<file path="src/rtl/lab_shift_pkg.sv">
// Shared encodings for the universal shift register: operating modes and
// burst-controller states.
package lab_shift_pkg;

    localparam logic [1:0] MODE_HOLD = 2'b00;
    localparam logic [1:0] MODE_SHL  = 2'b01;
    localparam logic [1:0] MODE_SHR  = 2'b10;
    localparam logic [1:0] MODE_LOAD = 2'b11;

    typedef enum logic [1:0] {
        ST_IDLE  = 2'b00,
        ST_BURST = 2'b01,
        ST_DONE  = 2'b10
    } state_e;

    function automatic logic is_shift_mode(input logic [1:0] m);
        return (m == MODE_SHL) || (m == MODE_SHR);
    endfunction

endpackage

</file>
<file path="src/rtl/lab_shift_step.sv">
// One-step next-value mux for the shift register: hold, shift left/right
// (rotate or serial fill) or parallel load. Purely combinational.
module lab_shift_step
    import lab_shift_pkg::*;
#(
    parameter int WIDTH = 8
) (
    input  logic [WIDTH-1:0] q_i,
    input  logic [WIDTH-1:0] d_i,
    input  logic [1:0]       mode_i,
    input  logic             rot_i,
    input  logic             sin_l_i,
    input  logic             sin_r_i,
    output logic [WIDTH-1:0] q_next_o
);

    always_comb begin
        q_next_o = q_i;
        case (mode_i)
            MODE_SHL:  q_next_o = {q_i[WIDTH-2:0], rot_i ? q_i[WIDTH-1] : sin_r_i};
            MODE_SHR:  q_next_o = {rot_i ? q_i[0] : sin_l_i, q_i[WIDTH-1:1]};
            MODE_LOAD: q_next_o = d_i;
            default:   q_next_o = q_i;
        endcase
    end

endmodule

</file>
<file path="src/rtl/lab_universal_shift_reg.sv">
// Universal shift register with single-step operations and an n-step shift
// burst controller (IDLE -> BURST -> DONE) that exposes its state on dbg_state.
module lab_universal_shift_reg
    import lab_shift_pkg::*;
#(
    parameter int WIDTH = 8,
    parameter int CNT_W = $clog2(WIDTH + 1)
) (
    input  logic             clk,
    input  logic             rst,
    input  logic             E,
    input  logic [1:0]       mode,
    input  logic             rot,
    input  logic             sin_r,
    input  logic             sin_l,
    input  logic [WIDTH-1:0] D,
    input  logic             start,
    input  logic [CNT_W-1:0] n,
    output logic [WIDTH-1:0] Q,
    output logic [WIDTH-1:0] Qb,
    output logic             busy,
    output logic             done,
    output logic [1:0]       dbg_state
);

    state_e           state_q, state_d;
    logic [WIDTH-1:0] q_q, q_d;
    logic [CNT_W-1:0] cnt_q, cnt_d;
    logic [1:0]       mode_q, mode_d;
    logic             rot_q, rot_d;

    logic [1:0]       step_mode;
    logic             step_rot;
    logic [WIDTH-1:0] step_q;

    // A running burst uses the mode/rot captured at start; serial inputs stay live.
    assign step_mode = (state_q == ST_BURST) ? mode_q : mode;
    assign step_rot  = (state_q == ST_BURST) ? rot_q  : rot;

    lab_shift_step #(.WIDTH(WIDTH)) u_step (
        .q_i      (q_q),
        .d_i      (D),
        .mode_i   (step_mode),
        .rot_i    (step_rot),
        .sin_l_i  (sin_l),
        .sin_r_i  (sin_r),
        .q_next_o (step_q)
    );

    always_comb begin
        state_d = state_q;
        q_d     = q_q;
        cnt_d   = cnt_q;
        mode_d  = mode_q;
        rot_d   = rot_q;
        case (state_q)
            ST_IDLE: begin
                if (E) begin
                    if (start) begin
                        if (is_shift_mode(mode) && (n != '0)) begin
                            q_d     = step_q;
                            mode_d  = mode;
                            rot_d   = rot;
                            cnt_d   = n - CNT_W'(1);
                            state_d = (n != CNT_W'(1)) ? ST_BURST : ST_DONE;
                        end else begin
                            state_d = ST_DONE;
                        end
                    end else begin
                        q_d = step_q;
                    end
                end
            end
            ST_BURST: begin
                // cnt_q counts shifts still owed; the last one lands us in DONE.
                if (E) begin
                    q_d   = step_q;
                    cnt_d = cnt_q - CNT_W'(1);
                    if (cnt_q == CNT_W'(1)) begin
                        state_d = ST_DONE;
                    end
                end
            end
            ST_DONE: begin
                state_d = ST_IDLE;
            end
            default: begin
                state_d = ST_IDLE;
            end
        endcase
    end

    always_ff @(posedge clk or posedge rst) begin
        if (rst) begin
            state_q <= ST_IDLE;
            q_q     <= '0;
            cnt_q   <= '0;
            mode_q  <= MODE_HOLD;
            rot_q   <= 1'b0;
        end else begin
            state_q <= state_d;
            q_q     <= q_d;
            cnt_q   <= cnt_d;
            mode_q  <= mode_d;
            rot_q   <= rot_d;
        end
    end

    assign Q         = q_q;
    assign Qb        = ~q_q;
    assign busy      = (state_q == ST_BURST);
    assign done      = (state_q == ST_DONE);
    assign dbg_state = state_q;

endmodule
</file>
<file path="config.mk">
export PLATFORM = asap7
export DESIGN_NAME = lab_universal_shift_reg
export DESIGN_NICKNAME = d
export VERILOG_FILES = /design/src/rtl/lab_shift_pkg.sv /design/src/rtl/lab_shift_step.sv /design/src/rtl/lab_universal_shift_reg.sv
export SDC_FILE = /design/constraint.sdc
export NUM_CORES = 1
export LEC_CHECK = 0
export BUFFER_PORTS_ARGS = -buffer_cell BUFx2_ASAP7_75t_R
export CORE_AREA = 1 1 7.4 7.6
export CORNER = BC
export DETAILED_ROUTE_END_ITERATION = 7
export DIE_AREA = 0 0 8.4 8.6
export MAX_ROUTING_LAYER = M5
export PLACE_DENSITY_LB_ADDON = 0.2
export SYNTH_ARGS = -nofsm -noshare
export SYNTH_HDL_FRONTEND = slang
export SYNTH_SLANG_ARGS = --single-unit
</file>
<file path="constraint.sdc">
# times in ps, capacitances in fF
create_clock -name clk -period 580 [get_ports clk]
set_input_delay 87 -clock clk [delete_from_list [all_inputs] [get_ports clk]]
set_output_delay 87 -clock clk [all_outputs]
set_load 1 [all_outputs]
</file>
==> results by group, run 1 <==
Run
  • Max_cap viols: 0

Synthesis
  • Synth area leader: DFFASRHQNx1
  • Yosys Warn Count: 1
  • Most numerous cell in the Yosys netlist: AO21x1
  • Largest cells by area after synthesis: DFFASRHQNx1 (34%), AO21x1 (11%), INVx1 (5.3%), AOI21x1 (4.9%), OA211x2 (4.9%)
  • Yosys reg bits: 17
  • Synth Cell Area: 19.2 sq um
  • Sequential-to-total area share from yosys stat: 0.336
  • Top FF cell, synth: DFFASRHQNx1
  • Ys async rst share: 1.00
  • Cells after synthesis: 150
  • Top-area cell type share of the netlist area: 0.336
  • Average cell area after synthesis: 0.128 sq um
  • Post-synth top cells: AO21x1 (24), INVx1 (23), DFFASRHQNx1 (17)
  • Yosys cell types: 34

Clocking
  • Post-CTS sizing: 0
  • Setup Buffers After CTS: 0
  • Clock Latency Late Sink: 34 ps
  • Clock sinks: 17
  • Clk pin slew, worst setup/hold paths: 24 ps
  • CTS tree: done
  • Post-CTS Hold Buffers: 0
  • Number of buffers created by CTS: 3
  • CTS H-tree depth: 1
  • CTS Buffer Depth: 2
  • Root buffer cell: BUFx2

Routing
  • Vias/cell: 6.21
  • Routed WL per cell: 1.57 microns
  • Drt drc: 0
  • Iter 0 DRT Violations: 46
  • DR pass1 iterations: 3
  • Final wirelength: 396 microns
  • Vias: 1570
  • Post-route ant nets: 0

Final layout
  • # fillers: 245
  • Final core occ: 0.586
  • Non-Filler Instances: 253
  • Share of post-route cells with drive strength above 1: 0.361
  • Diodes inserted: 0
  • Area Overhead vs Synth: 26.3%
  • Final net count: 227

STA
  • Final period util: 0.491
  • Worst slew pin tran: 103 ps
  • Clock skew: 3.08 ps
  • Rel. slew slack: 0.680
  • Slew Limit Fails: 0
  • Hold Vio Cnt, Final: 0
  • Fmax: 3510 MHz
  • RSZ-0062 raised after global routing: false
  • Tmin final: 285 ps
  • Setup TNS: 0 ps
  • Setup violators final: 0

Floorplanning
  • Die H: 8.60 microns
  • IO Count: 41
  • Cell Rows: 24
  • Core area: 41.3 sq um
  • Die ar.: 72.2 sq um
  • Starting Density: 0.464
  • Chip width: 8.40 microns

Global routing
  • Total track usage: 0.0926
  • First-pass GRT wire length: 665 microns
  • Number of global-route vias before repair: 1560
  • Largest net degree at the start of global routing: 18
  • Grt total ovfl: 0

Power and ir drop
  • Power per cell area: 13200 mW/mm^2
  • Leakage: 11.5 nW
  • VDD IR max: 1940 uV
  • Total power: 0.000318 W

Critical path
  • Critical path data required time: 493 ps
  • R2r setup slk: 347 ps
  • Crit Path Class: reg2out
  • Largest fanout on the critical path: 11
  • CP startpoint kind: flip-flop
  • Worst EP arrival: 198 ps
  • CP endpoint kind: primary output

Placement
  • GPL Wtd Cong: 0.527
  • Post-DP HPWL: 323 microns
  • DP Cell Count: 249
  • # port buffers: 40

Run status
  • Status: finished clean

Worst hold path
  • Min-Delay Path Class: reg2reg
## final cells by class
cell class,count,area [sq um],area share
Multi-Input combinational cell,101,11.1,0.457
Inverter,26,1.18,0.0488
Timing Repair Buffer,40,2.92,0.120
Tap cell,48,1.40,0.0578
Tie cell,17,0.744,0.0307
Clock buffer,4,0.452,0.0187
Sequential cell,17,6.44,0.266
## path summary, 6_finish.rpt
check	startpoint	to	depth (start not counted)
max in group asynchronous	rst	mode_q[1]$_DFFE_PP0P_	2
max reg2reg	dbg_state[0]$_DFFE_PP0P_	Q[4]$_DFFE_PP0P_	5
min reg2reg	cnt_q[1]$_DFFE_PP0P_	cnt_q[1]$_DFFE_PP0P_	1
max	dbg_state[0]$_DFFE_PP0P_	busy	4
min	cnt_q[1]$_DFFE_PP0P_	cnt_q[1]$_DFFE_PP0P_	1
min in group asynchronous	rst	Q[2]$_DFFE_PP0P_	2
## worst max-delay path, stage by stage, from the launching register on
cell	delay, ps
DFFASRHQNx1	75
INVx2	25
NAND2x1	31
INVx2	15
BUFx2	18
## state kept, by name, summed over array words and instances (netlist names)
signal	cells
rot_q	1
dbg_state	2
cnt_q	4
Q	8
mode_q	2
## through the flow
stage | setup WS, ps | hold WS (ps) | area (sq um)
6_report | 295 | 44.1 | 24.2
5_1_grt | 287 | 46.2 | 24.2
4_1_cts | 295 | 44.3 | 24.2
3_5_place_dp | 330 | 43.9 | 23.8
3_3_place_gp | 333 | 44.3 | 23.8
2_1_floorplan | 358 | 40.9 | 19.9
## logic make-up after synthesis
kind of cell | share of synthesized area
other | 0.00228
buffers and inverters | 0.0837
flip-flops | 0.336
AND/OR/NAND/NOR | 0.193
AO/OA/AOI/OAI | 0.358
XOR/XNOR | 0.0259
## report_power, final
| part | switching (W) | leakage, nW | internal (W) |
|---|---|---|---|
| clock | 0.0000150 | 0.359 | 0.0000186 |
| sequential | 0.0000336 | 1.99 | 0.0000753 |
| combinational | 0.0000844 | 9.15 | 0.0000916 |
## per-layer routing
layer  track usage  wire length [microns]
M7               -                      0
M5          0.0310                     18
M6               -                      0
M2           0.163                    149
M3           0.140                    190
M4          0.0124                     38
## layout by cell type (no fill, tap or decap), types with 2 or more instances in the layout
cell type	synthesis	layout
AOI21x1	8	8
TIEHIx1	1	17
AND4x1	2	2
AND2x2	3	3
OA21x2	6	6
NAND2x1	8	8
XNOR2x2	2	2
OAI22x1	6	6
OR3x1	6	6
BUFx2	1	43
OR4x1	3	3
AND3x1	8	8
DFFASRHQNx1	17	17
AO21x1	24	24
AO32x1	2	2
INVx1	23	23
OA211x2	8	8
INVx2	3	3
No activity file was read; power rests on OpenSTA's default activity.
==> run 2, diff against run 1 <==
Settings changed: ABC_AREA from default to 1, CORE_AREA 1 1 7.4 7.6 to 1 1 7.9 8.1, DIE_AREA 0 0 8.4 8.6 to 0 0 8.9 9.1.
Clock period 580 ps to 249 ps, I/O delays scaled along.
==> run 2 against run 1 <==
Effect of this change:
- sequential power up 87%
- critical path type is now reg2reg
- largest cell class unchanged
- clock power rose by 130%
- register-to-register slack worse by 300 ps
==> results by group, run 2 <==
Run status
  • Status: finished clean

Routing
  • Vias/cell: 5.64
  • Wl on M2: 159 microns
  • Routed WL per cell: 1.42 microns
  • Vias: 1637
  • Post-route ant nets: 0
  • Final wirelength: 411 microns
  • DR WL M3: 201 microns
  • Iter 0 DRT Violations: 30
  • Drt drc: 0
  • WL M4: 31 microns
  • DR pass1 iterations: 2

Final layout
  • Flip-flop count of the largest register after layout: 8
  • Area Overhead vs Synth: 22.0%
  • Final core occ: 0.566
  • Final net count: 260
  • Most common cell after layout, fill and taps aside: BUFx2
  • Diodes inserted: 0
  • Final Cell Area: 27.2 sq um
  • Share of post-route cells with drive strength above 1: 0.311
  • Commonest non-fill, non-tap cells in the layout: BUFx2 (43), NAND2x1 (35), INVx1 (29)

Synthesis
  • Synth area leader: DFFASRHQNx1
  • Yosys reg bits: 17
  • Cells after synthesis: 180
  • Top FF cell, synth: DFFASRHQNx1
  • Most numerous cell in the Yosys netlist: NAND2x1
  • Top-area cell type share of the netlist area: 0.289
  • Average cell area after synthesis: 0.124 sq um
  • Largest cells by area after synthesis: DFFASRHQNx1 (29%), OAI21x1 (15%), NAND2x1 (14%), NAND2x2 (6.5%), AO21x1 (6.3%)
  • Synth Cell Area: 22.3 sq um
  • Sequential-to-total area share from yosys stat: 0.289
  • Yosys cell types: 22
  • Post-synth top cells: NAND2x1 (35), INVx1 (29), OAI21x1 (28)
  • Yosys Warn Count: 1
  • Ys async rst share: 1.00

Floorplanning
  • Cell Rows: 26
  • Starting Density: 0.464
  • Chip width: 8.90 microns
  • Die H: 9.10 microns
  • IO Count: 41
  • Core area: 48.1 sq um
  • Die ar.: 81.0 sq um

Clocking
  • Post-CTS sizing: 0
  • Post-CTS Hold Buffers: 0
  • CTS Buffer Depth: 2
  • Setup Buffers After CTS: 0
  • Number of buffers created by CTS: 3
  • Clk pin slew, worst setup/hold paths: 23 ps
  • Root buffer cell: BUFx2
  • CTS H-tree depth: 1
  • CTS tree: done
  • Clock Latency Late Sink: 34 ps
  • Clock sinks: 17

Power and ir drop
  • Leakage: 14.0 nW
  • Power per cell area: 30300 mW/mm^2
  • Comb power frac: 0.657
  • Reg power frac: 0.247
  • VDD IR max: 4360 uV
  • Int Power: 0.000420 W
  • Clock share of power: 0.096
  • Switching pwr: 0.000404 W
  • Sw frac: 0.490

STA
  • Final period util: 0.827
  • Clock skew: 2.58 ps
  • Hold Vio Cnt, Final: 0
  • Setup TNS: 0 ps
  • Worst slew pin tran: 111 ps
  • Setup violators final: 0
  • Fmax: 4860 MHz
  • RSZ-0062 raised after global routing: false
  • Tmin final: 206 ps
  • Rel. slew slack: 0.653
  • Slew Limit Fails: 0

Placement
  • GPL Wtd Cong: 0.591
  • Post-DP HPWL: 341 microns
  • # port buffers: 40
  • DP Area: 26.8 sq um

Critical path
  • CP startpoint kind: flip-flop
  • Critical path data required time: 271 ps
  • Worst EP arrival: 228 ps
  • Largest fanout on the critical path: 9
  • Crit Path Class: reg2reg
  • CP endpoint kind: flip-flop

Global routing
  • Number of global-route vias before repair: 1507
  • Grt total ovfl: 0
  • Largest net degree at the start of global routing: 18
  • First-pass GRT wire length: 671 microns
  • Total track usage: 0.0865

Worst hold path
  • Min-Delay Path Class: in2reg

Run
  • Max_cap viols: 0
-- run 2: metrics by stage --
stage | total power (W) | instances | hold WS [ps] | setup slack (ps)
after global placement | 0.000752 | 286 | 50.6 | 49.1
after global routing | 0.000858 | 290 | 11.1 | 37.3
after floorplan | 0.000684 | 196 | 32.7 | 52.8
final | 0.000825 | 290 | 12.7 | 43.1
after detailed placement | 0.000754 | 286 | 50.9 | 47.3
after CTS | 0.000831 | 290 | 11.8 | 44.4
-- run 2: critical path: stages (launching register included) --
cell	delay [ps]
DFFASRHQNx1	42
BUFx3	26
NAND3x1	21
NAND2x2	21
AOI21x1	30
AND2x4	27
OAI21x1	14
NAND2x2	8
-- run 2: final cells by class --
| type | instances | area [sq um] |
|---|---|---|
| Clock buffer | 4 | 0.452 |
| Fill cell | 297 | 20.9 |
| Inverter | 32 | 1.66 |
| Multi-Input combinational cell | 125 | 13.2 |
| Sequential cell | 17 | 6.44 |
| Tap cell | 52 | 1.52 |
| Tie cell | 17 | 0.744 |
| Timing Repair Buffer | 43 | 3.18 |
-- run 2: logic make-up after synthesis --
kind of cell | share of synthesized area
AOI/OAI and AO/OA | 0.262
other | 0.00196
buffers and inverters | 0.116
DFF | 0.289
and+or+nand+nor | 0.302
xor gates and xnor gates | 0.0287
-- run 2: final timing paths --
check / slack [ps] / from / to / depth (start not counted)
setup / recovery: 43 / dbg_state[1]$_DFFE_PP0P_ / Q[6]$_DFFE_PP0P_ / 7
hold / removal: 13 / mode[1] / mode_q[0]$_DFFE_PP0P_ / 2
setup reg to reg: 43 / dbg_state[1]$_DFFE_PP0P_ / Q[6]$_DFFE_PP0P_ / 7
hold reg to reg: 55 / cnt_q[3]$_DFFE_PP0P_ / cnt_q[3]$_DFFE_PP0P_ / 3
max in group asynchronous: 204 / rst / mode_q[1]$_DFFE_PP0P_ / 2
min in group asynchronous: 26 / rst / Q[3]$_DFFE_PP0P_ / 2
-- run 2: per-layer routing --
layer,track usage,part of all wire,vias up
M5,0.0255,0.044,0
M6,-,0,0
M1,-,-,663
M2,0.148,0.39,884
M3,0.131,0.49,68
M7,-,0,-
M4,0.0190,0.075,22
-- run 2: power groups by stage --
stage                     registers (W)  logic (W)  clock network, W
after floorplan                0.000207   0.000477                 0
after global placement         0.000208   0.000544                 0
after detailed placement       0.000208   0.000546                 0
after CTS                      0.000204   0.000547         0.0000798
after global routing           0.000208   0.000568         0.0000830
final                          0.000204   0.000542         0.0000789
==> run 3, diff against run 2 <==
Clock period 249 ps to 170 ps, I/O delays scaled along.
==> run 3 against run 2 <==
Effect of this change:
- the run now ends with negative setup slack unresolved
- worst hold slack worse by 6.5 ps
- cell area is 17% higher
- largest power group unchanged
- critical endpoint is now busy
- via count is 8.4% higher
==> results by group, run 3 (same netlist as run 2, synthesis figures left out) <==
Run status
  • Status: complete, but fails checks
  • Failing checks: negative setup slack

Final layout
  • Share of post-route cells with drive strength above 1: 0.432
  • Commonest non-fill, non-tap cells in the layout: BUFx2 (42), NAND2x1 (30), INVx1 (29)
  • # fillers: 295
  • Flip-flop count of the largest register after layout: 8
  • Area Overhead vs Synth: 42.5%
  • Final Cell Area: 31.8 sq um
  • Final net count: 293
  • Diodes inserted: 0
  • Most common cell after layout, fill and taps aside: BUFx2

Power and ir drop
  • Leakage: 18.9 nW
  • Power per cell area: 47800 mW/mm^2
  • VDD IR max: 8630 uV

Floorplanning
  • IO Count: 41
  • Cell Rows: 26
  • Die ar.: 81.0 sq um
  • Die H: 9.10 microns
  • Core area: 48.1 sq um
  • Chip width: 8.90 microns
  • Starting Density: 0.464

Routing
  • Vias: 1774
  • Iter 0 DRT Violations: 47
  • Final wirelength: 447 microns
  • Drt drc: 0
  • Vias/cell: 5.49
  • Routed WL per cell: 1.38 microns
  • Post-route ant nets: 0
  • DR pass1 iterations: 2

STA
  • Clock skew: 2.71 ps
  • Final period util: 1.11
  • Setup violators final: 15
  • Slew Limit Fails: 0
  • Tmin final: 189 ps
  • Fmax: 5290 MHz
  • RSZ-0062 raised after global routing: true
  • Rel. slew slack: 0.653
  • Hold Vio Cnt, Final: 0
  • Worst slew pin tran: 111 ps
  • Final WS setup: -18.9 ps

Global routing
  • First-pass GRT wire length: 752 microns
  • Grt total ovfl: 0
  • Largest net degree at the start of global routing: 18
  • Number of global-route vias before repair: 1743
  • Total track usage: 0.0956

Critical path
  • WP buf/inv: 6
  • Largest delay share family, worst path: buffers and inverters
  • Worst EP arrival: 163 ps
  • CP endpoint kind: primary output
  • Crit Path Class: reg2out
  • Critical path data required time: 145 ps
  • Critical-path cell list: BUFx6f -> INVx8 -> BUFx6f -> NOR2x2 -> BUFx3 -> BUFx6f -> BUFx6f
  • Slowest stage delay, CP: 48 ps
  • Most frequent CP cell: BUFx6f
  • Slowest CP cell: DFFASRHQNx1
  • CP startpoint kind: flip-flop
  • Largest fanout on the critical path: 2

Clocking
  • CTS Buffer Depth: 2
  • CTS tree: done
  • Number of buffers created by CTS: 3
  • Clk pin slew, worst setup/hold paths: 23 ps
  • Post-CTS Hold Buffers: 0
  • Root buffer cell: BUFx2
  • CTS H-tree depth: 1
  • Clock sinks: 17
  • Clock Latency Late Sink: 34 ps

Placement
  • GPL Wtd Cong: 0.556
  • # port buffers: 40
  • Dpl ws: -13.0 ps
  • Post-DP HPWL: 352 microns
  • DP Area: 29.4 sq um

Run
  • Max_cap viols: 0

Worst hold path
  • Min-Delay Path Class: in2reg
-- run 3: report_power, final --
part	leakage, nW	switching [W]	internal [W]	total, W
clock	0.359	0.0000519	0.0000636	0.000115
sequential	1.89	0.0000704	0.000234	0.000305
combinational	16.7	0.000557	0.000545	0.00110
total	18.9	0.000679	0.000843	0.00152
-- run 3: cell type report --
| cell class | instances | area [sq um] | area share |
|---|---|---|---|
| Clock buffer | 4 | 0.452 | 0.0142 |
| Sequential cell | 17 | 6.44 | 0.203 |
| Timing Repair Buffer | 76 | 7.07 | 0.222 |
| Tap cell | 52 | 1.52 | 0.0477 |
| Inverter | 32 | 1.66 | 0.0522 |
| Multi-Input combinational cell | 125 | 13.9 | 0.438 |
| Tie cell | 17 | 0.744 | 0.0234 |
-- run 3: worst paths after layout --
check / endpoint / cells after the start / slack, ps / start
min in group asynchronous: Q[4]$_DFFE_PP0P_ / 2 / 15 / rst
min reg2reg: cnt_q[3]$_DFFE_PP0P_ / 3 / 54 / cnt_q[3]$_DFFE_PP0P_
max in group asynchronous: rot_q$_DFFE_PP0P_ / 2 / 137 / rst
min: rot_q$_DFFE_PP0P_ / 3 / 6 / rot
max: busy / 7 / -19 / dbg_state[1]$_DFFE_PP0P_
max reg2reg: Q[6]$_DFFE_PP0P_ / 9 / -17 / dbg_state[1]$_DFFE_PP0P_
-- run 3: worst reg2reg max path: cells and delay by family (launching register included) --
family	cells	stage delay (ps)
AND/OR/NAND/NOR	3	46
buffers and inverters	3	35
flip-flops	1	48
AO/OA/AOI/OAI	3	47
-- run 3: repair_timing --
item / in CTS / in global routing
pin swaps: 6 / 9
endpoints found under the setup margin: 15 / 20
setup buffers: 7 / 3
gates resized for setup: 10 / 12
-- run 3: metrics by stage --
stage	cells	setup TNS [ps]	hold WS, ps	utilization	total power, W
4_1_cts	320	-210	5.25	0.643	0.00146
3_5_place_dp	309	-90.2	44.1	0.610	0.00127
6_report	323	-196	6.22	0.661	0.00152
2_1_floorplan	196	-185	20.8	-	0.000997
3_3_place_gp	309	-77.4	44.3	0.610	0.00126
5_1_grt	323	-278	4.78	0.661	0.00158
-- run 3: metal layers --
metal  vias to the layer above  wire length, microns  track usage  share of wire
M6                           0                     0            -              0
M1                         728                     -            -              -
M2                         946                   166        0.149           0.37
M5                           0                    24       0.0266          0.054
M4                          24                    31       0.0195          0.069
M3                          76                   224        0.160           0.50
M7                           -                     0            -              0
